`config.mk`:
```
export PLATFORM = asap7
export DESIGN_NAME = softmax_norm
export DESIGN_NICKNAME = d
export VERILOG_FILES = /design/src/rtl/softmax_pkg.sv /design/src/rtl/sm_restoring_div.sv /design/src/rtl/softmax_norm.sv
export SDC_FILE = /design/constraint.sdc
export NUM_CORES = 1
export LEC_CHECK = 0
export BUFFER_PORTS_ARGS = -buffer_cell BUFx2_ASAP7_75t_R
export CAP_MARGIN = 0
export CORE_MARGIN = 2
export CORE_UTILIZATION = 64
export CORNER = BC
export CTS_CLUSTER_DIAMETER = 25
export DETAILED_ROUTE_END_ITERATION = 6
export GPL_ROUTABILITY_DRIVEN = 0
export PLACE_DENSITY = 0.86
export SLEW_MARGIN = 20
export SYNTH_ARGS = -nofsm -noshare
export SYNTH_HDL_FRONTEND = slang
export SYNTH_SLANG_ARGS = --single-unit
export TNS_END_PERCENT = 5
```
`constraint.sdc`:
```
# times in ps, capacitances in fF
create_clock -name clk -period 590 [get_ports clk]
set_clock_uncertainty 20 [all_clocks]
set_input_delay 0 -clock clk [delete_from_list [all_inputs] [get_ports clk]]
set_output_delay 0 -clock clk [all_outputs]
set_load 1 [all_outputs]
```
`src/rtl/softmax_pkg.sv`:
```
// Shared widths, state encoding and exponent-to-fixed conversion for the
// softmax normalisation stage.
package softmax_pkg;
   localparam int EXP_W  = 21;
   localparam int POS_W  = 5;
   localparam int MANT_W = 16;
   localparam int FIX_W  = 32;
   localparam int SUM_W  = 36;
   localparam int PROB_W = 16;

   typedef enum logic [1:0] {S_LOAD, S_DIV, S_OUT} norm_state_t;

   // m * 2^(p-16) as unsigned 16.16; positions above 16 clamp to 16
   function automatic logic [FIX_W-1:0] exp_to_fix(input logic [EXP_W-1:0] e);
      logic [POS_W-1:0] p;
      p = e[EXP_W-1:MANT_W];
      if (p > 5'd16) p = 5'd16;
      return FIX_W'(e[MANT_W-1:0]) << p;
   endfunction
endpackage

```
`src/rtl/sm_restoring_div.sv`:
```
// Serial restoring divider: one load cycle then Q_W iterations, quotient
// saturates to all-ones when it would not fit in Q_W bits.
module sm_restoring_div #(
   parameter int Q_W   = 16,
   parameter int DVD_W = 48,
   parameter int DVS_W = 36
) (
   input  logic             clk,
   input  logic             rst_n,
   input  logic             start,
   input  logic [DVD_W-1:0] dividend,
   input  logic [DVS_W-1:0] divisor,
   output logic             done,
   output logic [Q_W-1:0]   quotient
);
   localparam int CNT_W = $clog2(Q_W);

   logic             running;
   logic             sat;
   logic [DVS_W-1:0] rem;
   logic [DVS_W-1:0] dvs;
   logic [Q_W-1:0]   lo;
   logic [Q_W-1:0]   q;
   logic [CNT_W-1:0] it;
   logic [DVS_W:0]   trial;
   logic             take;
   logic [DVS_W-1:0] hi_part;

   // The upper dividend bits are the starting remainder; the quotient only
   // overflows when they already reach the divisor.
   assign hi_part  = DVS_W'(dividend[DVD_W-1:Q_W]);
   assign trial    = {rem, lo[Q_W-1]};
   assign take     = trial >= {1'b0, dvs};
   assign done     = (start && divisor == '0) || (running && it == CNT_W'(Q_W-1));
   assign quotient = sat ? '1 : q;

   always_ff @(posedge clk or negedge rst_n) begin
      if (!rst_n) begin
         running <= 1'b0;
         sat     <= 1'b0;
         rem     <= '0;
         dvs     <= '0;
         lo      <= '0;
         q       <= '0;
         it      <= '0;
      end else if (start) begin
         dvs     <= divisor;
         rem     <= hi_part;
         lo      <= dividend[Q_W-1:0];
         q       <= '0;
         it      <= '0;
         sat     <= (divisor != '0) && (hi_part >= divisor);
         running <= divisor != '0;
      end else if (running) begin
         rem <= take ? DVS_W'(trial - {1'b0, dvs}) : trial[DVS_W-1:0];
         lo  <= lo << 1;
         q   <= {q[Q_W-2:0], take};
         it  <= it + 1'b1;
         if (it == CNT_W'(Q_W-1)) running <= 1'b0;
      end
   end
endmodule

```
`src/rtl/softmax_norm.sv`:
```
// Softmax normalisation: buffers one vector of exponent words, sums them and
// streams out each element divided by the sum as a Q0.16 probability.
module softmax_norm
   import softmax_pkg::*;
#(
   parameter int N_MAX = 16
) (
   input  logic              clk,
   input  logic              rst_n,
   input  logic              in_valid,
   output logic              in_ready,
   input  logic [EXP_W-1:0]  in_exp,
   input  logic              in_last,
   output logic              out_valid,
   input  logic              out_ready,
   output logic [PROB_W-1:0] out_prob,
   output logic              out_last,
   output logic              busy,
   output logic              err_len
);
   localparam int CNT_W = $clog2(N_MAX + 1);
   localparam int IDX_W = $clog2(N_MAX);

   norm_state_t       state;
   logic [CNT_W-1:0]  cnt;
   logic [IDX_W-1:0]  idx;
   logic [SUM_W-1:0]  sum;
   logic [FIX_W-1:0]  buf_mem [N_MAX];
   logic              rdy_en;
   logic              div_started;
   logic              div_start;
   logic              div_done;
   logic [PROB_W-1:0] div_q;
   logic [FIX_W-1:0]  in_fix;
   logic              in_hs;
   logic              vec_end;

   assign in_fix    = exp_to_fix(in_exp);
   assign in_ready  = rdy_en && state == S_LOAD;
   assign in_hs     = in_valid && in_ready;
   assign vec_end   = in_last || cnt == CNT_W'(N_MAX - 1);
   assign out_valid = state == S_OUT;
   assign out_last  = out_valid && (CNT_W'(idx) == cnt - 1'b1);
   assign out_prob  = out_valid ? div_q : '0;
   assign busy      = state != S_LOAD || cnt != '0;
   // One divider launch per visit to S_DIV; the quotient stays put through S_OUT.
   assign div_start = state == S_DIV && !div_started;

   sm_restoring_div #(
      .Q_W   (PROB_W),
      .DVD_W (FIX_W + PROB_W),
      .DVS_W (SUM_W)
   ) u_div (
      .clk      (clk),
      .rst_n    (rst_n),
      .start    (div_start),
      .dividend ({buf_mem[idx], {PROB_W{1'b0}}}),
      .divisor  (sum),
      .done     (div_done),
      .quotient (div_q)
   );

   always_ff @(posedge clk) begin
      if (in_hs) buf_mem[cnt[IDX_W-1:0]] <= in_fix;
   end

   always_ff @(posedge clk or negedge rst_n) begin
      if (!rst_n) begin
         state       <= S_LOAD;
         cnt         <= '0;
         idx         <= '0;
         sum         <= '0;
         rdy_en      <= 1'b0;
         div_started <= 1'b0;
         err_len     <= 1'b0;
      end else begin
         rdy_en <= 1'b1;
         case (state)
            S_LOAD: if (in_hs) begin
               sum <= sum + SUM_W'(in_fix);
               cnt <= cnt + 1'b1;
               if (vec_end) begin
                  state       <= S_DIV;
                  idx         <= '0;
                  div_started <= 1'b0;
                  if (!in_last) err_len <= 1'b1;
               end
            end
            S_DIV: begin
               if (div_start) div_started <= 1'b1;
               if (div_done) begin
                  state       <= S_OUT;
                  div_started <= 1'b0;
               end
            end
            S_OUT: if (out_ready) begin
               if (out_last) begin
                  state <= S_LOAD;
                  cnt   <= '0;
                  sum   <= '0;
               end else begin
                  idx   <= idx + 1'b1;
                  state <= S_DIV;
               end
            end
            default: state <= S_LOAD;
         endcase
      end
   end
endmodule

```
**Yosys cells after proc, flatten, opt, wreduce, memory -nomap -nowiden**

Memories as Yosys holds them, arrays and structs flattened.
Cells that the tools add are included.

- Input port bits: 26
- Memories: 1
- Memory bits (writable): 512
- Output and inout port bits: 21
- Register bits after elaboration: 160

Memories:

| name | depth | bits a word | read ports | clocked after memory_dff | write ports | RTL line | text |
|---|---|---|---|---|---|---|---|
| buf_mem | 16 | 32 | 1 | 0 | 1 | softmax_norm.sv:28 | `logic [FIX_W-1:0] buf_mem [N_MAX];` |

- Bitwise logic cells: 1
- Add/sub/neg operators: 6
- Muxes and demuxes: 41
- Magnitude comparators: 3
- Shift operators: 1
- Eq/ne operators: 12
- Reductions and logical operators: 24

Operator list:

| kind | count |
|---|---|
| $mux 36 | 6 |
| $mux 16 | 6 |
| $pmux 36 s2 | 1 |
| $ge 37x36->1 | 1 |
| $add 36x32->36 | 1 |
| $ge 32x36->1 | 1 |
| $logic_not 36->1 | 1 |
| $reduce_bool 36->1 | 1 |
| $sub 36x36->36 | 1 |
| $shl 16x5->32 | 1 |
| $mux 4 | 6 |
| $mux 5 | 4 |
| $reduce_and 4->1 | 4 |
| $mux 1 | 10 |
| $pmux 5 s2 | 1 |
| $add 4x1->4 const B | 2 |
| $mux 2 | 4 |
| $ne 2x2->1 const B | 4 |
| $pmux 4 s2 | 1 |
| $reduce_bool 2->1 | 4 |
| $logic_and 1x1->1 | 7 |
| $pmux 2 s3 | 1 |
| $add 5x1->5 const B | 1 |
| $eq 4x5->1 | 1 |
| other kinds (15) | 18 |

**Logic depth before layout (Yosys ltp)**

Gate-level depths: netlist (run 1).

- Depth after elaboration: 6
- Depth in mapped cells: 20
- Depth with buffers taken out: 16

**Cells and area by module**

From an unflattened synthesis (run 1), not the netlist that was laid out.

- Cells, all modules: 4719
- Area, all modules: 590.169 um^2

By module, submodules not included:

| module | area each (um^2) | cells an instance | times used |
|---|---|---|---|
| softmax_norm | 452.097 | 3663 | 1 |
| sm_restoring_div | 138.073 | 1056 | 1 |

**Worst setup path after synthesis (run 1)**

OpenSTA, ideal clock, no wires.

- Path type: input -> register
- Start: input in_exp[20]
- End: register sum[35]
- Arrival time: 390.5 ps
- Stages: 18
- Data required time: 555.2 ps
- Slack: 164.7 ps
- Cell sequence: BUFx3 INVx2 BUFx4f NAND2x1 BUFx3 AO32x1 OAI21x1 XNOR2x2 OR5x1 AO211x2 AO211x2 OA211x2 OA221x2 OR5x1 AND2x4 OA211x2 OAI21x1 AND3x2

- Cells in the longest elaborated chain, start to end: 6

Ends and longest elaborated chain:

| element | RTL line | text |
|---|---|---|
| start: declaration | softmax_norm.sv:12 | `input logic [EXP_W-1:0] in_exp,` |
| $gt 5x5->1 | softmax_pkg.sv:17 | `if (p > 5'd16) p = 5'd16;` |
| $mux 5 * | softmax_pkg.sv:17 |  |
| $shl 16x5->32 * | softmax_pkg.sv:18 | `return FIX_W'(e[MANT_W-1:0]) << p;` |
| $add 36x32->36 * | softmax_norm.sv:80 | `sum <= sum + SUM_W'(in_fix);` |
| $mux 36 * | softmax_norm.sv:79 | `S_LOAD: if (in_hs) begin` |
| $pmux 36 s2 * | softmax_norm.sv:78 | `case (state)` |
| end signal: assignment | softmax_norm.sv:80 |  |
| end: declaration | softmax_norm.sv:27 | `logic [SUM_W-1:0] sum;` |

Every way passes the cells marked *; elsewhere a longest branch is shown, timed or not. The select of a mux whose other input is x is not followed.
A chain may end at the register's enable or synchronous reset.

**Worst setup path after layout (run 1)**

- Start: register idx[0]
- End: register u_div.sat

- Cells in the longest elaborated chain, start to end: 3

Ends and longest elaborated chain:

| element | RTL line | text |
|---|---|---|
| start: declaration | softmax_norm.sv:26 | `logic [IDX_W-1:0] idx;` |
| start signal: assignment | softmax_norm.sv:102 | `idx <= idx + 1'b1;` |
| $mem_v2 16x32 | -- |  |
| $ge 32x36->1 | sm_restoring_div.sv:52 | `sat <= (divisor != '0) && (hi_part >= divisor);` |
| $logic_and 1x1->1 | sm_restoring_div.sv:52 |  |
| end signal: assignment | sm_restoring_div.sv:52 |  |
| end: declaration | sm_restoring_div.sv:19 | `logic sat;` |

No other way between the ends.

==> insert_results.sql, run 1 <==
INSERT INTO impl_metrics (metric_group, metric, value, unit) VALUES
('yosys', 'synth_most_common_cell', 'AO21x1', ''),
('timing', 'timing.final.crit_share', '86.7', '%'),
('drt', 'dr.first_iter.drc_count', '1027', ''),
('critical_path', 'critical-path-slowest-cell', 'DFFASRHQNx1', ''),
('critical_path', 'timing.critical_path.arrival', '550', 'ps'),
('grt', 'via_count_of_the_first_global_routing_pass', '35500', ''),
('clock_tree', 'h-tree-depth', '2', ''),
('critical_path', 'worstReg2RegStart', 'idx[0]$_DFFE_PN0P_', ''),
('die', 'die_height', '33.4', 'microns'),
('grt', 'grt_start_max_net_pins', '126', ''),
('clock_tree', 'cts-buffers-inserted', '35', ''),
('final_layout', 'fin_nets', '4477', ''),
('run_status', 'outcome', 'finished clean', ''),
('final_layout', 'post_layout_inst_area', '572', 'sq um'),
('power', 'power.clock.fraction', '13.4', '%'),
('timing', 'finalHoldViolations', '0', ''),
('timing', 'fin_setup_tns', '0', 'ps'),
('timing', 'fin_crit', '512', 'ps'),
('clock_tree', 'clock_path_buffers', '3', ''),
('critical_path', 'timing.critical_path.cells', 'INVx1 > BUFx6f > OA211x2 > OA21x2 > AO21x1 > AO21x1 > XNOR2x2 > OA211x2 > AND3x1 > AND3x1 > AND3x1 > AO221x1 > AO21x1 > AO32x1', ''),
('drt', 'routed_wire_length_per_instance', '2.80', 'microns'),
('yosys', 'synth_area_per_cell', '0.125', 'sq um'),
('yosys', 'synth_async_sr_flop_share', '22.0', '%'),
('yosys', 'post_synth_num_cell_types', '48', ''),
('power', 'netSwitchingPower', '3.46', 'mW'),
('grt', 'grt_pass1_wl', '19700', 'microns'),
('timing', 'setup_viol', '0', ''),
('placed_design', 'hpwl', '8590', 'microns'),
('timing', 'relSlewSlack', '24.9', '%'),
('yosys', 'yosys_warnings', '1', ''),
('grt', 'global_route.overflow_total', '0', ''),
('grt', 'grtUsageTotal', '13.8', '%'),
('power', 'comb_power_share', '53.5', '%'),
('power', 'p_seq_share', '33.0', '%'),
('critical_path', 'critical_path.max_fanout', '32', ''),
('hold_path', 'timing.hold.worst_path_depth', '4', ''),
('timing', 'worst_slew_pin_slew', '240', 'ps'),
('yosys', 'post_synth_main_area_contributors', 'DFFHQNx1, DFFASRHQNx1, AO21x1', ''),
('die', 'die_width', '33.4', 'microns'),
('drt', 'drt.antenna.violating_nets', '0', ''),
('timing', 'slew_violations', '0', ''),
('hold_path', 'worst_hold_path_type', 'in -> reg', ''),
('placed_design', 'preCtsSetupSlack', '72.7', 'ps'),
('power', 'p_leak', '379', 'nW'),
('final_layout', 'post_route_utilization', '66.9', '%'),
('final_layout', 'antenna-diode-count', '0', ''),
('yosys', 'synth_area_leader_cell', 'DFFHQNx1', ''),
('critical_path', 'worstSetupEndpointType', 'flip-flop', ''),
('critical_path', 'critical_path.max_stage_delay', '75', 'ps'),
('final_layout', 'synthToLayoutAreaGrowth', '3.22', '%'),
('drt', 'route.vias.total', '40800', ''),
('power', 'swShare', '36.8', '%'),
('die', 'num_rows', '108', ''),
('die', 'coreArea', '855', 'sq um'),
('timing', 'rsz0062_at_grt', 'no', ''),
('die', 'initial_core_util', '64.8', '%'),
('die', 'total_die_area', '0.00112', 'sq mm'),
('drt', 'via_per_inst', '8.59', ''),
('clock_tree', 'clk_latency', '79', 'ps'),
('clock_tree', 'post_cts_hold_buffer_count', '87', ''),
('clock_tree', 'numClockSinks', '656', ''),
('final_layout', 'drive_above_1_share', '31.0', '%'),
('yosys', 'syn_area', '554', 'sq um'),
('drt', 'firstDrtPassIters', '4', ''),
('clock_tree', 'cts_tree', 'done', ''),
('placed_design', 'buffer_ports.inserted', '46', ''),
('yosys', 'yosys_register_bits', '656', ''),
('yosys', 'sequential_area_share_after_synthesis', '36.8', '%'),
('final_layout', 'fillers', '4235', ''),
('drt', 'drc_errors', '0', ''),
('critical_path', 'critical_path_class', 'reg -> reg', '');
## metal layers
metal	track usage (%)	wire [microns]	share of wire, %	up-vias
M2	31.5	4160	31	21900
M5	2.19	350	2.6	12
M3	29.0	6510	49	3716
M1	-	-	-	14900
M6	0	10	0.075	0
M4	4.18	2240	17	371
M7	0	0	0	-
## power by group through the flow
| stage | combinational [mW] | sequential [mW] | clock (mW) |
|---|---|---|---|
| CTS | 4.97 | 3.10 | 1.26 |
| global placement | 4.88 | 3.15 | 0 |
| finish | 5.04 | 3.11 | 1.27 |
| detailed placement | 4.93 | 3.16 | 0 |
| global route | 5.18 | 3.13 | 1.31 |
| floorplan | 4.60 | 3.01 | 0 |
## cell usage in the layout (no fill, tap or decap), types with 144 or more instances in the layout
cell / netlist / final
AND3x1: 194 / 194
TIEHIx1: 1 / 145
AND2x2: 236 / 236
NOR2x1: 235 / 235
OR3x1: 162 / 161
AO21x1: 549 / 549
OA211x2: 284 / 284
OA21x2: 302 / 302
XNOR2x2: 153 / 153
INVx1: 378 / 376
DFFASRHQNx1: 144 / 144
NAND2x1: 504 / 504
DFFHQNx1: 512 / 512
## state kept, by name, indices dropped and copies added (netlist names), 2 cells and up
register   count
buf_mem      512
cnt            5
idx            4
state          2
sum           36
u_div.dvs     36
u_div.it       4
u_div.q       16
u_div.rem     36
## logic make-up after synthesis
logic type / synth area share [%]
buf+inv: 7.91
simple gates: 23.2
compound gates: 25.7
flops: 36.8
fa+ha+maj: 1.51
other cells: 0.00789
xor+xnor: 4.84
## how the worst max path moves through the flow
stage	start	endpoint	slack, ps	cells after the start
floorplan	in_exp[20]	sum[35]$_DFFE_PN0P_	165	18
CTS	idx[0]$_DFFE_PN0P_	u_div.sat$_DFFE_PN0P_	108	14
global placement	in_exp[20]	sum[35]$_DFFE_PN0P_	75	17
finish	idx[0]$_DFFE_PN0P_	u_div.sat$_DFFE_PN0P_	78	14
global route	idx[0]$_DFFE_PN0P_	u_div.sat$_DFFE_PN0P_	78	14
detailed placement	in_exp[20]	sum[35]$_DFFE_PN0P_	73	17
## critical path, delay by kind of cell (launching register included)
kind                      cells  cell delay, ps
AOI/OAI and AO/OA             8             185
buffers and inverters         2              89
DFF                           1              75
and+or+nand+nor               3              59
xor gates and xnor gates      1              25
## area by class of cell
| type | count | area [sq um] | share of cell area (%) |
|---|---|---|---|
| multi-input cells | 3041 | 306 | 53.6 |
| flip-flops and latches | 656 | 204 | 35.6 |
| clock buffers | 49 | 13.1 | 2.28 |
| well taps | 271 | 7.90 | 1.38 |
| clock inverters | 15 | 1.87 | 0.326 |
| repair buffers | 192 | 15.9 | 2.79 |
| tie cells | 145 | 6.34 | 1.11 |
| inverters | 379 | 16.6 | 2.91 |
Power figures use the tool's default switching activity.
==> run 2, diff against run 1 <==
Settings changed: GPL_TIMING_DRIVEN set to 0, SKIP_LAST_GASP set to 1.
Clock period 590 ps to 600 ps, I/O delays scaled along.
==> insert_results.sql, run 2 (synthesized netlist as in run 1, its figures left out) <==
INSERT INTO impl_metrics (metric_group, metric, value, unit) VALUES
('run_status', 'outcome', 'finished clean', ''),
('hold_path', 'worst_hold_path_type', 'in -> reg', ''),
('grt', 'grt_pass1_wl', '23300', 'microns'),
('timing', 'worst_slew_pin_slew', '116', 'ps'),
('timing', 'fin_crit', '549', 'ps'),
('grt', 'grt_start_max_net_pins', '44', ''),
('critical_path', 'worst_r2r_path_depth', '17', ''),
('timing', 'finalHoldViolations', '0', ''),
('grt', 'via_count_of_the_first_global_routing_pass', '38000', ''),
('drt', 'via_per_inst', '8.85', ''),
('clock_tree', 'cts_tree', 'done', ''),
('drt', 'wl_m2', '4610', 'microns'),
('power', 'swShare', '37.9', '%'),
('critical_path', 'worstReg2RegStart', 'idx[1]$_DFFE_PN0P_', ''),
('flow_run', 'drv.max_cap_violation_count', '0', ''),
('die', 'pin_count', '47', ''),
('drt', 'firstDrtPassIters', '6', ''),
('die', 'coreArea', '855', 'sq um'),
('clock_tree', 'post_cts_hold_buffer_count', '92', ''),
('critical_path', 'critical_path_class', 'reg -> reg', ''),
('hold_path', 'timing.hold.worst_path_depth', '7', ''),
('timing', 'slew_violations', '0', ''),
('timing', 'setup_viol', '0', ''),
('timing', 'fin_setup_tns', '0', 'ps'),
('die', 'num_rows', '108', ''),
('grt', 'grtUsageTotal', '17.1', '%'),
('critical_path', 'worst_setup_path_start_kind', 'flip-flop', ''),
('final_layout', 'synthToLayoutAreaGrowth', '7.15', '%'),
('critical_path', 'crit_start', 'idx[1]$_DFFE_PN0P_', ''),
('drt', 'totalWireLength', '16600', 'microns'),
('drt', 'route.vias.total', '44800', ''),
('critical_path', 'timing.critical_path.arrival', '589', 'ps'),
('placed_design', 'placed_cell_area', '572', 'sq um'),
('final_layout', 'drive_above_1_share', '35.5', '%'),
('power', 'netSwitchingPower', '3.62', 'mW'),
('placed_design', 'buffer_ports.inserted', '43', ''),
('drt', 'drt.antenna.violating_nets', '0', ''),
('critical_path', 'critical_path.max_fanout', '10', ''),
('final_layout', 'fin_nets', '4794', ''),
('final_layout', 'largest_register_ff_count', '512', ''),
('drt', 'drc_errors', '0', ''),
('clock_tree', 'cts-buffers-inserted', '35', ''),
('timing', 'timing.final.crit_share', '91.4', '%'),
('placed_design', 'hpwl', '12100', 'microns'),
('critical_path', 'worstSetupEndpointType', 'flip-flop', ''),
('clock_tree', 'post-cts-setup-buffer-count', '0', ''),
('timing', 'max_clock_freq', '1.82', 'GHz'),
('die', 'die_width', '33.4', 'microns'),
('drt', 'm3_wirelength', '8010', 'microns'),
('clock_tree', 'clk_transition_reported_paths', '23', 'ps'),
('die', 'total_die_area', '0.00112', 'sq mm'),
('power', 'cellInternalPower', '5.95', 'mW'),
('timing', 'relSlewSlack', '63.6', '%'),
('clock_tree', 'cts.root.buffer_cell', 'BUFx8', ''),
('critical_path', 'required', '640', 'ps'),
('die', 'die_height', '33.4', 'microns'),
('clock_tree', 'h-tree-depth', '2', ''),
('placed_design', 'dp.cells', '4909', ''),
('clock_tree', 'numClockSinks', '656', ''),
('final_layout', 'antenna-diode-count', '0', ''),
('grt', 'global_route.overflow_total', '0', ''),
('drt', 'wire_length_on_m4', '3120', 'microns'),
('hold_path', 'min-delay-start', 'in_exp[4]', ''),
('timing', 'rsz0062_at_grt', 'no', ''),
('final_layout', 'commonest_cells_after_routing_fill_and_taps_aside', 'AO21x1, DFFHQNx1, NAND2x1', ''),
('final_layout', 'post_layout_inst_area', '594', 'sq um'),
('clock_tree', 'clk_latency', '77', 'ps'),
('power', 'p_per_area', '16100', 'mW/mm^2'),
('drt', 'dr.first_iter.drc_count', '1432', ''),
('final_layout', 'final-instance-count-excl-fill', '5061', ''),
('clock_tree', 'clock_path_buffers', '3', ''),
('power', 'vdd_ir_drop_max', '5.70', 'mV'),
('drt', 'routed_wire_length_per_instance', '3.27', 'microns'),
('power', 'p_seq_share', '30.9', '%'),
('power', 'comb_power_share', '56.1', '%'),
('die', 'initial_core_util', '64.8', '%'),
('final_layout', 'layout_commonest_cell', 'AO21x1', ''),
('power', 'p_leak', '397', 'nW'),
('power', 'power.clock.fraction', '13.0', '%'),
('clock_tree', 'ctsResizeCount', '0', '');
## run 2: per-stage QoR
step                util, %  hold slack, ps  power (mW)  setup slack (ps)
floorplan                 -           -36.9        7.48               175
global placement       66.8            7.94        8.17              89.9
detailed placement     67.0           -11.6        8.23              88.9
global route           69.4            1.06        9.73              58.6
CTS                    69.4           0.184        9.44              80.6
finish                 69.4            2.11        9.57              51.4
## run 2: area by class of cell
| class | count | area [sq um] |
|---|---|---|
| repair buffers | 138 | 10.8 |
| flip-flops and latches | 656 | 204 |
| inverters | 379 | 16.6 |
| multi-input cells | 3041 | 306 |
| well taps | 271 | 7.90 |
| tie cells | 145 | 6.34 |
| clock buffers | 54 | 13.8 |
| fillers | 4416 | 261 |
| plain buffers | 371 | 27.3 |
| clock inverters | 6 | 0.758 |
## run 2: power groups by stage
stage	clock network [mW]	logic, mW	registers (mW)
global route	1.27	5.48	2.98
floorplan	0	4.52	2.96
CTS	1.23	5.26	2.96
global placement	0	5.17	3.00
detailed placement	0	5.22	3.01
finish	1.25	5.36	2.96
## run 2: metal layers
metal | global-route usage [%] | part of all wire, % | vias up
M7 | 0.259 | 0.20 | -
M6 | 0.0219 | 0.22 | 12
M5 | 4.77 | 4.6 | 38
M4 | 6.13 | 19 | 553
M3 | 35.7 | 48 | 4894
M2 | 36.3 | 28 | 23800
M1 | - | - | 15500
## run 2: final timing paths
check,end,slack (ps)
max in group asynchronous,idx[0]$_DFFE_PN0P_,466
hold reg to reg,buf_mem[6][26]$_DFFE_PP_,24
hold / removal,buf_mem[15][20]$_DFFE_PP_,2
min in group asynchronous,u_div.dvs[32]$_DFFE_PN0P_,16
setup reg to reg,sum[0]$_DFFE_PN0P_,51
setup / recovery,sum[0]$_DFFE_PN0P_,51
## run 2: worst max-delay path, stage by stage (launching register included)
cell and delay, ps:
DFFASRHQNx1 39, BUFx2 27, INVx1 32, BUFx2 32
BUFx2 31, BUFx2 39, BUFx2 40, BUFx2 39
AND4x1 28, OA21x2 22, NAND3x1 12, AO22x1 23
BUFx2 26, BUFx2 34, OAI21x1 14, BUFx2 15
AND3x1 17, BUFx2 13
==> run 3, diff against run 2 <==
Settings changed: CTS_BUF_LIST set to BUFx16f_ASAP7_75t_R, REMOVE_ABC_BUFFERS set to 1.
==> insert_results.sql, run 3 (synthesized netlist as in run 1, its figures left out) <==
INSERT INTO impl_metrics (metric_group, metric, value, unit) VALUES
('drt', 'drt.antenna.violating_nets', '0', ''),
('critical_path', 'critical_path_class', 'reg -> reg', ''),
('flow_run', 'drv.max_cap_violation_count', '0', ''),
('critical_path', 'worstSetupEndpointType', 'flip-flop', ''),
('power', 'fin_total_pwr', '9.33', 'mW'),
('final_layout', 'drive_above_1_share', '31.2', '%'),
('timing', 'max_clock_freq', '1.72', 'GHz'),
('grt', 'grt_pass1_wl', '19200', 'microns'),
('final_layout', 'synthToLayoutAreaGrowth', '4.82', '%'),
('timing', 'worst_hold_check_slack', '7.17', 'ps'),
('timing', 'timing.final.crit_share', '97.1', '%'),
('critical_path', 'critical_path.max_fanout', '52', ''),
('critical_path', 'worst_setup_path_start_kind', 'flip-flop', ''),
('final_layout', 'largest_register_ff_count', '512', ''),
('clock_tree', 'numClockSinks', '656', ''),
('die', 'die_width', '33.4', 'microns'),
('timing', 'slew_violations', '0', ''),
('timing', 'fin_setup_tns', '0', 'ps'),
('die', 'die_height', '33.4', 'microns'),
('die', 'num_rows', '108', ''),
('grt', 'global_route.overflow_total', '0', ''),
('placed_design', 'hpwl', '8620', 'microns'),
('grt', 'gr-usage-m2', '32.0', '%'),
('critical_path', 'timing.critical_path.arrival', '620', 'ps'),
('die', 'pin_count', '47', ''),
('run_status', 'outcome', 'finished clean', ''),
('clock_tree', 'cts_tree', 'done', ''),
('power', 'vdd_ir_drop_max', '5.88', 'mV'),
('die', 'coreArea', '855', 'sq um'),
('critical_path', 'required', '637', 'ps'),
('timing', 'finalHoldViolations', '0', ''),
('timing', 'worst_slew_pin_slew', '224', 'ps'),
('power', 'p_leak', '397', 'nW'),
('placed_design', 'placed_cell_area', '561', 'sq um'),
('die', 'initial_core_util', '64.8', '%'),
('clock_tree', 'clock_path_buffers', '3', ''),
('final_layout', 'layout_commonest_cell', 'AO21x1', ''),
('grt', 'grt_start_max_net_pins', '64', ''),
('grt', 'gr-usage-m3', '28.0', '%'),
('timing', 'fin_crit', '583', 'ps'),
('final_layout', 'final-instance-count-excl-fill', '4745', ''),
('drt', 'routed_wire_length_per_instance', '2.71', 'microns'),
('grt', 'via_count_of_the_first_global_routing_pass', '34900', ''),
('drt', 'firstDrtPassIters', '6', ''),
('final_layout', 'post_route_utilization', '67.9', '%'),
('final_layout', 'antenna-diode-count', '0', ''),
('final_layout', 'post_layout_inst_area', '581', 'sq um'),
('timing', 'rsz0062_at_grt', 'no', ''),
('grt', 'grtUsageTotal', '13.3', '%'),
('grt', 'busiest_layer', 'M2', ''),
('drt', 'dr.first_iter.drc_count', '1245', ''),
('clock_tree', 'clk_transition_reported_paths', '15', 'ps'),
('placed_design', 'dp.cells', '4607', ''),
('placed_design', 'buffer_ports.inserted', '46', ''),
('clock_tree', 'h-tree-depth', '2', ''),
('clock_tree', 'cts-buffers-inserted', '35', ''),
('timing', 'relSlewSlack', '30.0', '%'),
('drt', 'route.vias.total', '40500', ''),
('final_layout', 'fin_nets', '4475', ''),
('die', 'total_die_area', '0.00112', 'sq mm'),
('final_layout', 'commonest_cells_after_routing_fill_and_taps_aside', 'AO21x1, DFFHQNx1, NAND2x1', ''),
('grt', 'grtUsagem4', '2.76', '%'),
('drt', 'drc_errors', '0', ''),
('clock_tree', 'cts.root.buffer_cell', 'BUFx16f', ''),
('drt', 'via_per_inst', '8.54', ''),
('final_layout', 'fillers', '4310', ''),
('hold_path', 'worst_hold_path_type', 'in -> reg', ''),
('drt', 'totalWireLength', '12900', 'microns'),
('placed_design', 'preCtsSetupSlack', '-14.4', 'ps'),
('timing', 'setup_viol', '0', ''),
('timing', 'worst_slack', '17.2', 'ps'),
('clock_tree', 'clk_latency', '67', 'ps'),
('power', 'p_per_area', '16100', 'mW/mm^2');
-- run 3: what timing repair did --
item	CTS	global route
hold endpoints to repair	450	0
setup buffers	0	6
resized for setup	0	0
hold buffers	69	0
endpoints found under the setup margin	0	1
-- run 3: worst paths after layout --
path                                          startpoint                         to  slack, ps  cells after the start
worst max-delay path                  idx[1]$_DFFE_PN0P_      u_div.sat$_DFFE_PN0P_         17                     20
worst max register to register        idx[1]$_DFFE_PN0P_      u_div.sat$_DFFE_PN0P_         17                     20
worst min-delay path                           in_exp[5]   buf_mem[15][5]$_DFFE_PP_          7                      6
worst min register to register  buf_mem[2][23]$_DFFE_PP_   buf_mem[2][23]$_DFFE_PP_         24                      2
max in group asynchronous                          rst_n         sum[4]$_DFFE_PN0P_        425                     10
min in group asynchronous                          rst_n  u_div.rem[29]$_DFFE_PN0P_         16                      8
-- run 3: worst max-delay path, cell delays in order, from the launching register on --
cell,delay [ps]
DFFASRHQNx1,43
BUFx6f,18
BUFx12,24
BUFx10,22
INVx3,25
BUFx16f,28
BUFx16f,26
OA211x2,53
OR3x1,21
AND3x1,20
OA33x2,32
OA31x2,18
MAJx2,20
AO21x1,15
AO21x1,15
AO21x1,16
AO21x1,17
AO21x1,18
AO221x1,25
AO21x1,17
AO32x1,25
-- run 3: routing by layer --
metal / wire, microns / share of wire [%]
M7: 0 / 0
M6: 3 / 0.023
M5: 232 / 1.8
M4: 1940 / 15
M3: 6380 / 50
M2: 4310 / 33
-- run 3: power breakdown --
part           internal, mW  switching, mW
Clock                 0.611          0.608
Sequential             2.52          0.528
Combinational          2.82           2.25
-- run 3: final cells by class --
type / count / area (sq um) / share of cell area, %
timing repair buffer: 190 / 24.8 / 4.26
tie: 145 / 6.34 / 1.09
inverter: 379 / 16.7 / 2.87
clock buffer: 39 / 12.5 / 2.15
clock inverter: 24 / 2.08 / 0.359
sequential: 656 / 204 / 35.1
multi-input combinational: 3041 / 307 / 52.8
tap: 271 / 7.90 / 1.36
